### config.mk
export PLATFORM = ihp-sg13g2
export DESIGN_NAME = i2c_master_read_collector
export DESIGN_NICKNAME = d
export VERILOG_FILES = /design/src/rtl/i2c_master_read_collector_pkg.sv /design/src/rtl/i2c_master_read_collector_rx_fifo.sv /design/src/rtl/i2c_master_read_collector.sv
export SDC_FILE = /design/constraint.sdc
export NUM_CORES = 1
export LEC_CHECK = 0
export ABC_AREA = 1
export BUFFER_PORTS_ARGS = -buffer_cell sg13g2_buf_2
export CAP_MARGIN = 30
export CORE_ASPECT_RATIO = 1.4
export CORE_MARGIN = 20
export CORE_UTILIZATION = 54
export CTS_BUF_LIST = sg13g2_buf_4 sg13g2_buf_8
export DETAILED_ROUTE_END_ITERATION = 16
export HOLD_SLACK_MARGIN = 0.15
export PLACE_DENSITY = 0.83
export RECOVER_POWER = 50
export REMOVE_ABC_BUFFERS = 1
export SYNTH_ARGS = -nofsm -noshare
export SYNTH_HDL_FRONTEND = slang
export SYNTH_SLANG_ARGS = --single-unit
export TNS_END_PERCENT = 10
### constraint.sdc
create_clock -name clock -period 1.1 [get_ports clock]
set_input_delay 0.22 -clock clock [delete_from_list [all_inputs] [get_ports clock]]
set_output_delay 0.22 -clock clock [all_outputs]
set_load 0.1 [all_outputs]
### src/rtl/i2c_master_read_collector_pkg.sv
// Shared constants for the I2C master read collector: FSM state encodings,
// ACK/NACK bit values and a small saturating-counter helper.
package i2c_master_read_collector_pkg;

  // FSM state encodings
  localparam logic [2:0] ST_IDLE  = 3'd0;
  localparam logic [2:0] ST_READ  = 3'd1;
  localparam logic [2:0] ST_STORE = 3'd2;
  localparam logic [2:0] ST_ACK   = 3'd3;
  localparam logic [2:0] ST_GAP   = 3'd4;
  localparam logic [2:0] ST_DONE  = 3'd5;

  // Value driven on SDA during the acknowledge bit
  localparam logic I2C_ACK  = 1'b0;
  localparam logic I2C_NACK = 1'b1;

  // 4-bit increment that sticks at 15 so a runaway load stream cannot wrap
  // back to a count that looks like a valid byte.
  function automatic logic [3:0] sat_inc4(input logic [3:0] v);
    return (v == 4'hF) ? v : v + 4'd1;
  endfunction

endpackage

### src/rtl/i2c_master_read_collector_rx_fifo.sv
// Small synchronous FIFO for received bytes. The head entry is kept in its
// own register so the output does not depend on the read pointer, and it
// keeps its last value once the FIFO drains. A push is accepted while full
// when a pop happens in the same cycle.
module i2c_rx_fifo #(
  parameter int WIDTH = 8,
  parameter int DEPTH = 4
) (
  input  logic             clock,
  input  logic             reset_n,
  input  logic             push,
  input  logic [WIDTH-1:0] push_data,
  input  logic             pop,
  output logic             full,
  output logic             empty,
  output logic [WIDTH-1:0] head_data
);

  localparam int AW = $clog2(DEPTH);
  localparam logic [AW:0] FULL_CNT = (AW+1)'(DEPTH);
  localparam logic [AW:0] ONE_CNT  = (AW+1)'(1);

  logic [WIDTH-1:0] mem_q [DEPTH];
  logic [AW-1:0]    wr_ptr_q, rd_ptr_q, rd_next;
  logic [AW:0]      count_q, count_d;
  logic [WIDTH-1:0] head_q, head_d;
  logic             do_push, do_pop;

  assign full      = (count_q == FULL_CNT);
  assign empty     = (count_q == '0);
  assign head_data = head_q;
  assign do_pop    = pop & ~empty;
  assign do_push   = push & (~full | do_pop);
  assign rd_next   = rd_ptr_q + 1'b1;

  // Next count and next head value
  always_comb begin
    count_d = count_q;
    head_d  = head_q;
    if (do_push && !do_pop) count_d = count_q + ONE_CNT;
    if (do_pop && !do_push) count_d = count_q - ONE_CNT;
    if (do_pop) begin
      if (count_q > ONE_CNT)  head_d = mem_q[rd_next];
      else if (do_push)       head_d = push_data;
    end else if (do_push && empty) begin
      head_d = push_data;
    end
  end

  // Storage array; contents are don't-care until counted valid
  always_ff @(posedge clock) begin
    if (do_push) mem_q[wr_ptr_q] <= push_data;
  end

  // Pointers, occupancy and head register
  always_ff @(posedge clock or negedge reset_n) begin
    if (!reset_n) begin
      wr_ptr_q <= '0;
      rd_ptr_q <= '0;
      count_q  <= '0;
      head_q   <= '0;
    end else begin
      if (do_push) wr_ptr_q <= wr_ptr_q + 1'b1;
      if (do_pop)  rd_ptr_q <= rd_next;
      count_q <= count_d;
      head_q  <= head_d;
    end
  end

endmodule

### src/rtl/i2c_master_read_collector.sv
// Sequencer/deserializer behind the I2C master read-byte stage. It runs the
// read-byte stage, assembles each byte MSB-first, requests ACK (NACK on the
// final byte) from the bit-send stage and buffers bytes for the host.
//
// Host handshake: rx_valid is high while the FIFO holds a byte and rx_data
// shows that byte; a byte is consumed on every rising clock edge where
// rx_valid and rx_ready are both high. rx_valid never depends on rx_ready.
module i2c_master_read_collector
  import i2c_master_read_collector_pkg::*;
#(
  parameter int FIFO_DEPTH = 4,
  parameter int CNT_W      = 8
) (
  input  logic             clock,
  input  logic             reset_n,
  input  logic             start,
  input  logic [CNT_W-1:0] byte_count,
  input  logic             abort,
  output logic             busy,
  output logic             done,
  output logic             frame_err,
  output logic             rb_go,
  input  logic             rb_finish,
  input  logic             rb_load,
  input  logic             rb_data,
  output logic             ack_go,
  output logic             ack_value,
  input  logic             ack_finish,
  output logic [7:0]       rx_data,
  output logic             rx_valid,
  input  logic             rx_ready,
  output logic [2:0]       dbg_state
);

  logic [2:0]       state_q, state_d;
  logic [7:0]       shift_q, shift_d;
  logic [3:0]       bit_cnt_q, bit_cnt_d;
  logic [CNT_W-1:0] remaining_q, remaining_d;
  logic             frame_err_q, frame_err_d;
  logic             fifo_push, fifo_pop, fifo_full, fifo_empty;

  assign fifo_pop  = rx_valid & rx_ready;
  assign rx_valid  = ~fifo_empty;
  assign busy      = (state_q != ST_IDLE);
  assign done      = (state_q == ST_DONE);
  assign rb_go     = (state_q == ST_READ);
  assign ack_go    = (state_q == ST_ACK);
  assign ack_value = ((state_q == ST_ACK) && (remaining_q == '0)) ? I2C_NACK : I2C_ACK;
  assign frame_err = frame_err_q;
  assign dbg_state = state_q;

  // FSM next-state, shifter and counter updates
  always_comb begin
    state_d     = state_q;
    shift_d     = shift_q;
    bit_cnt_d   = bit_cnt_q;
    remaining_d = remaining_q;
    frame_err_d = frame_err_q;
    fifo_push   = 1'b0;
    case (state_q)
      ST_IDLE: begin
        if (start) begin
          frame_err_d = 1'b0;
          if (byte_count == '0) begin
            state_d = ST_DONE;
          end else begin
            remaining_d = byte_count;
            shift_d     = '0;
            bit_cnt_d   = '0;
            state_d     = ST_READ;
          end
        end
      end
      ST_READ: begin
        if (rb_load) begin
          shift_d   = {shift_q[6:0], rb_data};
          bit_cnt_d = sat_inc4(bit_cnt_q);
        end
        if (rb_finish) begin
          // The finishing cycle normally carries the 8th load itself
          frame_err_d = frame_err_q | ((5'(bit_cnt_q) + 5'(rb_load)) != 5'd8);
          state_d     = ST_STORE;
        end
      end
      ST_STORE: begin
        // A full FIFO is still writable when the host pops this cycle
        if (!fifo_full || fifo_pop) begin
          fifo_push   = 1'b1;
          remaining_d = remaining_q - CNT_W'(1);
          state_d     = ST_ACK;
        end
      end
      ST_ACK: begin
        if (ack_finish) state_d = ST_GAP;
      end
      ST_GAP: begin
        bit_cnt_d = '0;
        state_d   = (remaining_q == '0) ? ST_DONE : ST_READ;
      end
      ST_DONE: begin
        state_d = ST_IDLE;
      end
      default: begin
        state_d = ST_IDLE;
      end
    endcase
    // Abort wins over everything in an active state; the partial byte is dropped
    if (abort && (state_q != ST_IDLE) && (state_q != ST_DONE)) begin
      state_d     = ST_DONE;
      shift_d     = shift_q;
      bit_cnt_d   = bit_cnt_q;
      remaining_d = remaining_q;
      frame_err_d = frame_err_q;
      fifo_push   = 1'b0;
    end
  end

  // State and datapath registers
  always_ff @(posedge clock or negedge reset_n) begin
    if (!reset_n) begin
      state_q     <= ST_IDLE;
      shift_q     <= '0;
      bit_cnt_q   <= '0;
      remaining_q <= '0;
      frame_err_q <= 1'b0;
    end else begin
      state_q     <= state_d;
      shift_q     <= shift_d;
      bit_cnt_q   <= bit_cnt_d;
      remaining_q <= remaining_d;
      frame_err_q <= frame_err_d;
    end
  end

  i2c_rx_fifo #(
    .WIDTH (8),
    .DEPTH (FIFO_DEPTH)
  ) u_rx_fifo (
    .clock     (clock),
    .reset_n   (reset_n),
    .push      (fifo_push),
    .push_data (shift_q),
    .pop       (fifo_pop),
    .full      (fifo_full),
    .empty     (fifo_empty),
    .head_data (rx_data)
  );

endmodule

* Yosys cells after proc, flatten, opt, wreduce, memory -nomap -nowiden *
Memories as Yosys holds them, arrays and structs flattened.
Cells that the tools add are included.

word-level totals
  memory bits (writable) = 32
  input bits = 17
  register bits = 39
  logic and storage cells = 108
  memories = 1
  output and inout port bits = 18

operators by class
  add/sub/neg operators = 7
  muxes and demuxes = 36
  eq/ne operators = 20
  magnitude comparators = 1
  reductions and logical operators = 26
  bitwise operators = 8

memory list
  memory           depth  bits a word  rd ports  clocked after memory_dff  wr ports  RTL line                                 text
  u_rx_fifo.mem_q  4      8            1         0                         1         i2c_master_read_collector_rx_fifo.sv:23  logic [WIDTH-1:0] mem_q [DEPTH];

operator list
  kind                   number
  $mux W8                10
  $pmux W8 S2            2
  $mux W3                9
  $logic_not A8 Y1       2
  $mux W4                4
  $pmux W3 S5            1
  $pmux W4 S3            1
  $reduce_and A5 Y1      2
  $eq A3 B3 Y1 const B   3
  $ne A3 B3 Y1 const B   3
  $mux W1                8
  $ne A2 B2 Y1 const B   4
  $reduce_and A4 Y1      2
  $reduce_bool A2 Y1     4
  $sub A8 B1 Y8 const B  1
  $eq A3 B2 Y1 const B   2
  $logic_and A1 B1 Y1    6
  $logic_not A3 Y1       2
  $ne A3 B1 Y1 const B   2
  $reduce_and A6 Y1      1
  $reduce_bool A3 Y1     2
  $add A4 B1 Y5          1
  $ne A5 B4 Y1 const B   1
  $add A2 B1 Y2 const B  2
  15 further kinds       23

* Depth between registers and ports, before layout *
Gate-level depths: netlist of the first run.

  depth in word-level cells = 11
  gate-level depth with buffers = 11
  depth with buffers taken out = 10

* Modules after synthesis *
A second synthesis of the first run with hierarchy kept.

second synthesis, totals
  cell total of the unflattened synthesis = 466
  area total of the unflattened synthesis = 6849.1 µm²

by module, submodules not included
  module                     cells an instance  instances  seq. area each (µm²)  area each (µm²)
  i2c_rx_fifo                259                1          2302.5                4187.3
  i2c_master_read_collector  207                1          1175.7                2661.7

* Worst setup path after synthesis of the first run *
No wires, ideal clock.

  path kind = register to output
  start = register state_q[0], in the netlist dbg_state[0]
  end = output port ack_value
  path buffers = 0
  slack = -1.380 ns
  stages on the path, launching flop included = 4
  data required time = 0.880 ns
  arrival = 2.260 ns
  cell sequence = dfrbpq_1 -> inv_1 -> nor3_1 -> and3_1

on the way
  word-level cells in the longest chain between the ends = 3

ends and longest elaborated chain
  item                    RTL line                          text
  start, declared         i2c_master_read_collector.sv:35   logic [2:0] state_q, state_d;
  start signal, assigned  i2c_master_read_collector.sv:127  state_q <= state_d;
  $eq A3 B2 Y1            n/a
  named net ack_go        i2c_master_read_collector.sv:26   output logic ack_go,
  $logic_and A1 B1 Y1     i2c_master_read_collector.sv:48   assign ack_value = ((state_q == ST_ACK) && (remaining_q == '0)) ? I2C_NACK : I2C_ACK;
  $mux W1                 i2c_master_read_collector.sv:48
  end, declared           i2c_master_read_collector.sv:27   output logic ack_value,

The timed path passes the listed nets, and every way through them passes these cells.

* Worst setup path after layout of the first run *
  start = register remaining_q[0]
  end = output port ack_value

on the way
  word-level cells in the longest chain between the ends = 3

ends and longest elaborated chain
  item                    RTL line                          text
  start, declared         i2c_master_read_collector.sv:38   logic [CNT_W-1:0] remaining_q, remaining_d;
  start signal, assigned  i2c_master_read_collector.sv:130  remaining_q <= remaining_d;
  $logic_not A8 Y1        i2c_master_read_collector.sv:48
  $logic_and A1 B1 Y1     i2c_master_read_collector.sv:48
  $mux W1                 i2c_master_read_collector.sv:48

Every way passes these cells.

==> results of run 1 <==
repair_timing:
item                       in CTS  in global routing
setup buffers                  12                  3
hold endpoints to repair        6                  0
hold buffers                    5                  0
resized for setup              26                 32
pin swaps                       8                 16
setup endpoints to repair      62                 76
sequential cells by signal, indices dropped and copies added (netlist names):
signal and cells:
remaining_q 8, u_rx_fifo.head_data 8, u_rx_fifo.mem_q 32, dbg_state 3, u_rx_fifo.wr_ptr_q 2, bit_cnt_q 4
shift_q 8, u_rx_fifo.rd_ptr_q 2, u_rx_fifo.count_q 3, frame_err 1
Yosys cell counts:
cell type	instances
xor2_1	2
nor2_2	6
xnor2_1	3
and3_1	1
nor2_1	26
dfrbpq_1	71
nor2b_1	4
inv_2	2
inv_4	1
a221oi_1	5
a22oi_1	14
nand2b_1	14
buf_4	5
nand3_1	22
nor3_2	1
inv_1	43
nand4_1	3
a21o_1	2
mux2_1	1
buf_2	4
buf_1	3
nand2_2	9
nand2_1	117
a21oi_1	13
o21ai_1	57
nand3b_1	1
nor3_1	5
tiehi	1
routing by layer:
metal / vias to the layer above / GRT usage (%) / routed length (um)
Metal2: 1647 / 23.5 / 7620
Metal5: - / 0 / 16
Metal1: 1802 / - / -
Metal3: 206 / 10.8 / 4950
Metal4: 4 / 0.589 / 1230
metrics by stage:
stage	hold slack [ns]	cells
after global routing	0.156	615
after CTS	0.154	613
after global placement	0.278	570
after floorplan	0.266	455
final	0.165	615
after detailed placement	0.279	570
cell type report:
type	instances	area, um2	share of cell area, %
Timing Repair Buffer	134	1490	17.2
Clock inverter	9	49.0	0.566
Inverter	46	272	3.14
Multi-Input combinational cell	306	2730	31.5
Tie cell	32	232	2.68
Sequential cell	71	3490	40.3
Clock buffer	17	392	4.53
report_power, final:
group	total [mW]	internal, mW	switching, mW
Combinational	4.19	1.52	2.67
Clock	1.82	1.12	0.702
Sequential	4.85	4.53	0.315
Total	10.9	7.17	3.69
path summary, 6_finish.rpt:
path                            depth (start not counted)                endpoint
worst min-delay path                                    3          remaining_q[3]
min in group asynchronous                               2            bit_cnt_q[2]
worst max register to register                         12          remaining_q[0]
worst max-delay path                                    5               ack_value
worst min register to register                          2              shift_q[7]
max in group asynchronous                               3  u_rx_fifo.head_data[7]
placed cells by master (no fill, tap or decap), types with 16 or more instances in the layout:
cell type | synthesis | layout
nand3_1 | 22 | 22
inv_1 | 43 | 49
tiehi | 1 | 32
buf_2 | 4 | 40
nor2_1 | 26 | 21
dfrbpq_1 | 71 | 64
buf_8 | 0 | 26
buf_1 | 3 | 63
o21ai_1 | 57 | 57
nand2_2 | 9 | 16
nand2_1 | 117 | 110
kinds of logic after synthesis:
family / after synthesis / share of synthesized area, %
mux: 1 / 0.278
simple gates: 209 / 25.8
compound gates: 91 / 13.5
xor+xnor: 5 / 1.11
other cells: 1 / 0.111
buf+inv: 58 / 5.97
flops: 71 / 53.2
critical path, cell delays in order (launching register included):
cell	delay (ns)
dfrbpq_2	0.19
nor2_2	0.07
nand4_1	0.17
nor3_2	0.12
and3_2	0.19
buf_16	0.10
==> impl_summary.log, run 1 <==
INFO  metric clock_skews = about 0.0043 ns
INFO  metric tritoncts = built
INFO  metric taps = 0
INFO  metric grt_setup_unrepaired = yes
INFO  metric cts_root_buffer = buf_4
INFO  metric drv_fanout = 1
INFO  metric core_region_area = roughly 12000 um2
INFO  metric worstHoldPathType = primary input to register
INFO  metric synthCells = between 400 and 500
INFO  metric detailed_routing_iterations_pass_1 = 4
INFO  metric proportion_of_layout_cells_with_a_drive_suffix_above_1 = 21.0%
INFO  metric n_antenna_cell = 0
INFO  metric final_max_slew_viol_count = 0
INFO  metric fp-row-count = 33
INFO  metric ys.warnings.count = 1
INFO  metric post-route-util = ~75%
INFO  metric final_design_area_no_fill = roughly 8700 um2
INFO  metric vias_in_the_first_global_route = about 3500
INFO  metric post-route-period-util = 126%
INFO  metric port_buffers = 34
INFO  metric netlist_top_cells_area = dfrbpq_1, nand2_1, o21ai_1
INFO  metric groute.usage.overall = under 10%
INFO  metric critPathMaxFanout = 2
INFO  metric via_count = ~3700
INFO  metric cts_made_buffers = 17
INFO  metric setup_viols_final = between 60 and 70
INFO  metric clk_path_buf_depth = 2
INFO  metric run_status = complete, but fails checks
INFO  metric timing.final.crit_period = about 1.4 ns
INFO  metric maximum_number_of_pins_on_one_net_before_global_route_repair = 17
INFO  metric clock_network_latency_to_the_later_pin_of_the_worst_skew_pair = between 0.3 and 0.4 ns
INFO  metric routabilityCongestion = just over 0.5
INFO  metric setup.worst_path.class = register to output pin
INFO  metric drt_iter0_markers = around 300
INFO  metric rrSetupSlack = -0.15 ns
INFO  metric layout_stage_area_growth_over_the_synthesis_result = 32.5%
INFO  metric avgRoutedWirePerCell = about 22 um
INFO  metric postPlaceCellArea = roughly 7700 um2
INFO  metric global_route_overflow = 0
INFO  metric synth_seq_area_share = a little over half
INFO  metric cts.reportedPaths.clkPinSlew = 0.03 ns
INFO  metric drcViolationCount = 0
INFO  metric grt_pass1_wl = approximately 21000 um
INFO  metric worst_ir_drop_vdd = ~16 mV
INFO  metric worst_pin_slew = approximately 0.24 ns
INFO  metric timing.critical_path.arrival = 1.16 ns
INFO  metric power = 10.9 mW
INFO  metric setup.worst_path.start = remaining_q[0]
INFO  metric nNetsFinal = between 600 and 700
INFO  metric cell_taking_the_most_area_after_synthesis = dfrbpq_1
INFO  metric timing.fmax = 0.724 GHz
INFO  metric crit_required = 0.88 ns
INFO  metric route.antenna.remaining_nets = 0
INFO  metric dp_hpwl = just under 10000 um
INFO  metric setup_slack = -0.281 ns
INFO  metric synthesis.area_per_instance = around 15 um2
INFO  metric final.fill_count = ~480
INFO  metric p_leak = roughly 250 nW
INFO  metric synth.lib_cells_used.distinct = 28
INFO  metric slew_headroom = between 90% and 100%
INFO  metric antenna_found_initial = 0
INFO  metric synth_top_cell_area_share = between 50% and 60%
INFO  metric effective_utilization_at_floorplan = 56.6%
INFO  metric cellPowerDensity = about 1300 nW/um2
INFO  metric worst_hold_startpoint = byte_count[3]
INFO  metric worstSetupStartpointType = register
INFO  metric synth_seq_cells = 71
INFO  metric finalHoldViolCount = 0
INFO  metric crit-reg2reg-launch = dbg_state[0]
INFO  metric synth_area = 6540 um2
INFO  metric failed_checks = fanout limit, setup timing
INFO  metric fp.dieArea = 22600 um2
INFO  metric fp.dieW = ~130 um
INFO  metric htree_levels = 4
INFO  metric post_place_setup_slack = -0.158 ns
INFO  metric fp.dieH = around 170 um
INFO  metric clock-sinks = 71
INFO  metric setup_total_negative_slack = -4.27 ns
INFO  metric crit_end_category = output pin
INFO  metric max_cap_viol_count = 0
INFO  metric routed_via_density = a little under 6
INFO  metric io_pins = 35
INFO  metric wl = around 14000 um
No activity file was read; power rests on OpenSTA's default activity.
==> run 2, diff against run 1 <==
--- a/config.mk
+++ b/config.mk
@@ -9,7 +9,7 @@
 export BUFFER_PORTS_ARGS = -buffer_cell sg13g2_buf_2
 export CAP_MARGIN = 30
 export CORE_ASPECT_RATIO = 1.4
-export CORE_MARGIN = 20
+export CORE_MARGIN = 22
 export CORE_UTILIZATION = 54
 export CTS_BUF_LIST = sg13g2_buf_4 sg13g2_buf_8
 export DETAILED_ROUTE_END_ITERATION = 16
@@ -20,4 +20,4 @@
 export SYNTH_ARGS = -nofsm -noshare
 export SYNTH_HDL_FRONTEND = slang
 export SYNTH_SLANG_ARGS = --single-unit
-export TNS_END_PERCENT = 10
+export TNS_END_PERCENT = 30
==> run 2 against run 1 <==
Net effect: non-clock buffer count up 8; first-iteration DRC count down 28%; critical path type unchanged; fmax up 2.5%; the flow still finishes with violations (fanout limit, setup timing); design area up 2.9%; utilization down 0.070 points; critical path depth unchanged; largest power group unchanged; die area up 5.4%; count of clock-buffer cells in the layout unchanged.
==> impl_summary.log, run 2 (same netlist as run 1, synthesis figures left out) <==
INFO  metric worst_pin_slew = approximately 0.27 ns
INFO  metric largest_reg_flops = 32
INFO  metric area_of_combinational_cells_with_multiple_inputs = ~2800 um2
INFO  metric port_buffers = 34
INFO  metric timing.final.crit_period = 1.35 ns
INFO  metric via_count = about 3500
INFO  metric critPathMaxFanout = 2
INFO  metric timing.fmax = between 0.7 and 0.8 GHz
INFO  metric fp-row-count = 34
INFO  metric worstSetupStartpointType = register
INFO  metric switching_share = 33.4%
INFO  metric drv_fanout = 1
INFO  metric p_sw = between 3 and 4 mW
INFO  metric route.antenna.remaining_nets = 0
INFO  metric worst_ir_drop_vdd = 25.1 mV
INFO  metric cp-endpoint = ack_value
INFO  metric cts_root_buffer = buf_4
INFO  metric worstHoldPathType = primary input to register
INFO  metric cellInternalPower = between 7 and 8 mW
INFO  metric taps = 0
INFO  metric crit-reg2reg-launch = dbg_state[1]
INFO  metric antenna_found_initial = 0
INFO  metric avgRoutedWirePerCell = between 20 and 25 um
INFO  metric clock_network_latency_to_the_later_pin_of_the_worst_skew_pair = around 0.33 ns
INFO  metric core_region_area = between 10000 and 15000 um2
INFO  metric grt_pass1_wl = between 20000 and 25000 um
INFO  metric layout_commonest_cell = nand2_1
INFO  metric slew_headroom = approximately nine tenths
INFO  metric clk_path_buf_depth = 2
INFO  metric setup.worst_path.start = remaining_q[0]
INFO  metric final_max_slew_viol_count = 0
INFO  metric clock_skews = between 0.003 and 0.004 ns
INFO  metric seq_power_share = between 40% and 50%
INFO  metric post-route-period-util = 123%
INFO  metric p_leak = between 200 and 300 nW
INFO  metric vias_in_the_first_global_route = roughly 3500
INFO  metric htree_levels = 4
INFO  metric setup_slack = -0.248 ns
INFO  metric clockPowerShare = around 17%
INFO  metric cellPowerDensity = approximately 1200 nW/um2
INFO  metric nNetsFinal = roughly 630
INFO  metric gr-usage-metal4 = 0.0586%
INFO  metric drcViolationCount = 0
INFO  metric most_used_cells_in_the_layout_excluding_fill_and_tap_cells = nand2_1, dfrbpq_1, buf_1
INFO  metric n_antenna_cell = 0
INFO  metric final.fill_count = 470
INFO  metric grt_busiest_layer = Metal2
INFO  metric wl = around 14000 um
INFO  metric drt_iter0_markers = between 200 and 250
INFO  metric cts.reportedPaths.clkPinSlew = ~0.03 ns
INFO  metric global_route_overflow = 0
INFO  metric power = between 10 and 15 mW
INFO  metric timing.critical_path.arrival = between 1 and 1.5 ns
INFO  metric crit-reg2reg-capture = u_rx_fifo.mem_q[1][5]
INFO  metric fp.dieH = around 170 um
INFO  metric clock-sinks = 71
INFO  metric setup.worst_path.class = register to output pin
INFO  metric max_cap_viol_count = 0
INFO  metric finalHoldViolCount = 0
INFO  metric detailed_routing_iterations_pass_1 = 4
INFO  metric maximum_number_of_pins_on_one_net_before_global_route_repair = 17
INFO  metric worst_r2r_path_depth = 9
INFO  metric proportion_of_layout_cells_with_a_drive_suffix_above_1 = around a quarter
INFO  metric effective_utilization_at_floorplan = between 50 and 60%
INFO  metric rrSetupSlack = -0.22 ns
INFO  metric share_comb_of_total_power = between 30% and 40%
INFO  metric run_status = complete, but fails checks
INFO  metric hold_slack = around 0.17 ns
INFO  metric cts_made_buffers = 17
INFO  metric crit_required = approximately 0.9 ns
INFO  metric failed_checks = fanout limit, setup timing
INFO  metric grt_setup_unrepaired = yes
INFO  metric groute.usage.overall = under 10%
INFO  metric registers.top_by_ff_count = u_rx_fifo.mem_q
INFO  metric routed_via_density = roughly 5.7
INFO  metric routabilityCongestion = just over 0.5
INFO  metric fp.dieArea = around 24000 um2
INFO  metric fp.dieW = roughly 140 um
INFO  metric layout.area.seq = about 3500 um2
INFO  metric tritoncts = built
INFO  metric use_metal3 = 10.3%
INFO  metric io_pins = 35
INFO  metric grt.metal2_usage = roughly 22%
INFO  metric crit_end_category = output pin
INFO  metric setup_total_negative_slack = -8.94 ns
INFO  metric setup_viols_final = 70
INFO  metric dp_hpwl = around 9400 um
INFO  metric layout_stage_area_growth_over_the_synthesis_result = 36.4%
run 2: through the flow:
step                setup slack, ns  instances  util (%)  area (um2)
floorplan                     -1.38        455         -        6630
global placement            -0.0490        564      64.8        7710
detailed placement          -0.0938        564      64.8        7710
CTS                          -0.255        616      72.8        8670
global route                 -0.322        623      74.9        8910
finish                       -0.248        623      74.9        8910
run 2: repair_timing:
action,4_1_cts,5_1_grt
endpoints found under the setup margin,66,74
hold endpoints to repair,9,0
gates cloned,0,0
gates resized for setup,44,37
setup buffers,19,12
pin swaps,12,16
hold buffers,7,0
run 2: routing by layer:
| metal | part of all wire (%) | routed length [um] | up-vias |
|---|---|---|---|
| Metal4 | 5.9 | 809 | 0 |
| Metal2 | 58 | 7940 | 1569 |
| Metal5 | 0 | 0 | - |
| Metal3 | 36 | 4870 | 128 |
| Metal1 | - | - | 1827 |
run 2: power groups by stage:
| stage | Clock, mW | Sequential [mW] | Combinational, mW |
|---|---|---|---|
| 2_1_floorplan | 0 | 5.35 | 1.71 |
| 3_3_place_gp | 0 | 4.83 | 3.37 |
| 3_5_place_dp | 0 | 4.85 | 3.47 |
| 4_1_cts | 1.87 | 4.83 | 3.93 |
| 5_1_grt | 1.98 | 4.89 | 4.63 |
| 6_report | 1.83 | 4.84 | 4.31 |
run 2: how the worst min path moves through the flow:
| stage | endpoint | depth (start not counted) | startpoint |
|---|---|---|---|
| global placement | shift_q[7] | 2 | shift_q[7] |
| finish | remaining_q[4] | 4 | byte_count[4] |
| CTS | remaining_q[4] | 4 | byte_count[4] |
| global route | remaining_q[1] | 5 | byte_count[1] |
| detailed placement | remaining_q[2] | 2 | remaining_q[2] |
| floorplan | remaining_q[2] | 2 | remaining_q[2] |
run 2: layout make-up:
cell class / count / area share [%]
flip-flops and latches: 71 / 39.1
multi-input cells: 306 / 30.9
repair buffers: 142 / 19.3
clock buffers: 17 / 4.40
inverters: 46 / 3.11
tie cells: 32 / 2.61
clock inverters: 9 / 0.550
run 2: worst max-delay path, cell delays in order (launching register included):
cell and delay (ns):
dfrbpq_2 0.19, nor2_2 0.07, nand4_1 0.15, nor3_2 0.11
and3_2 0.18, buf_16 0.10
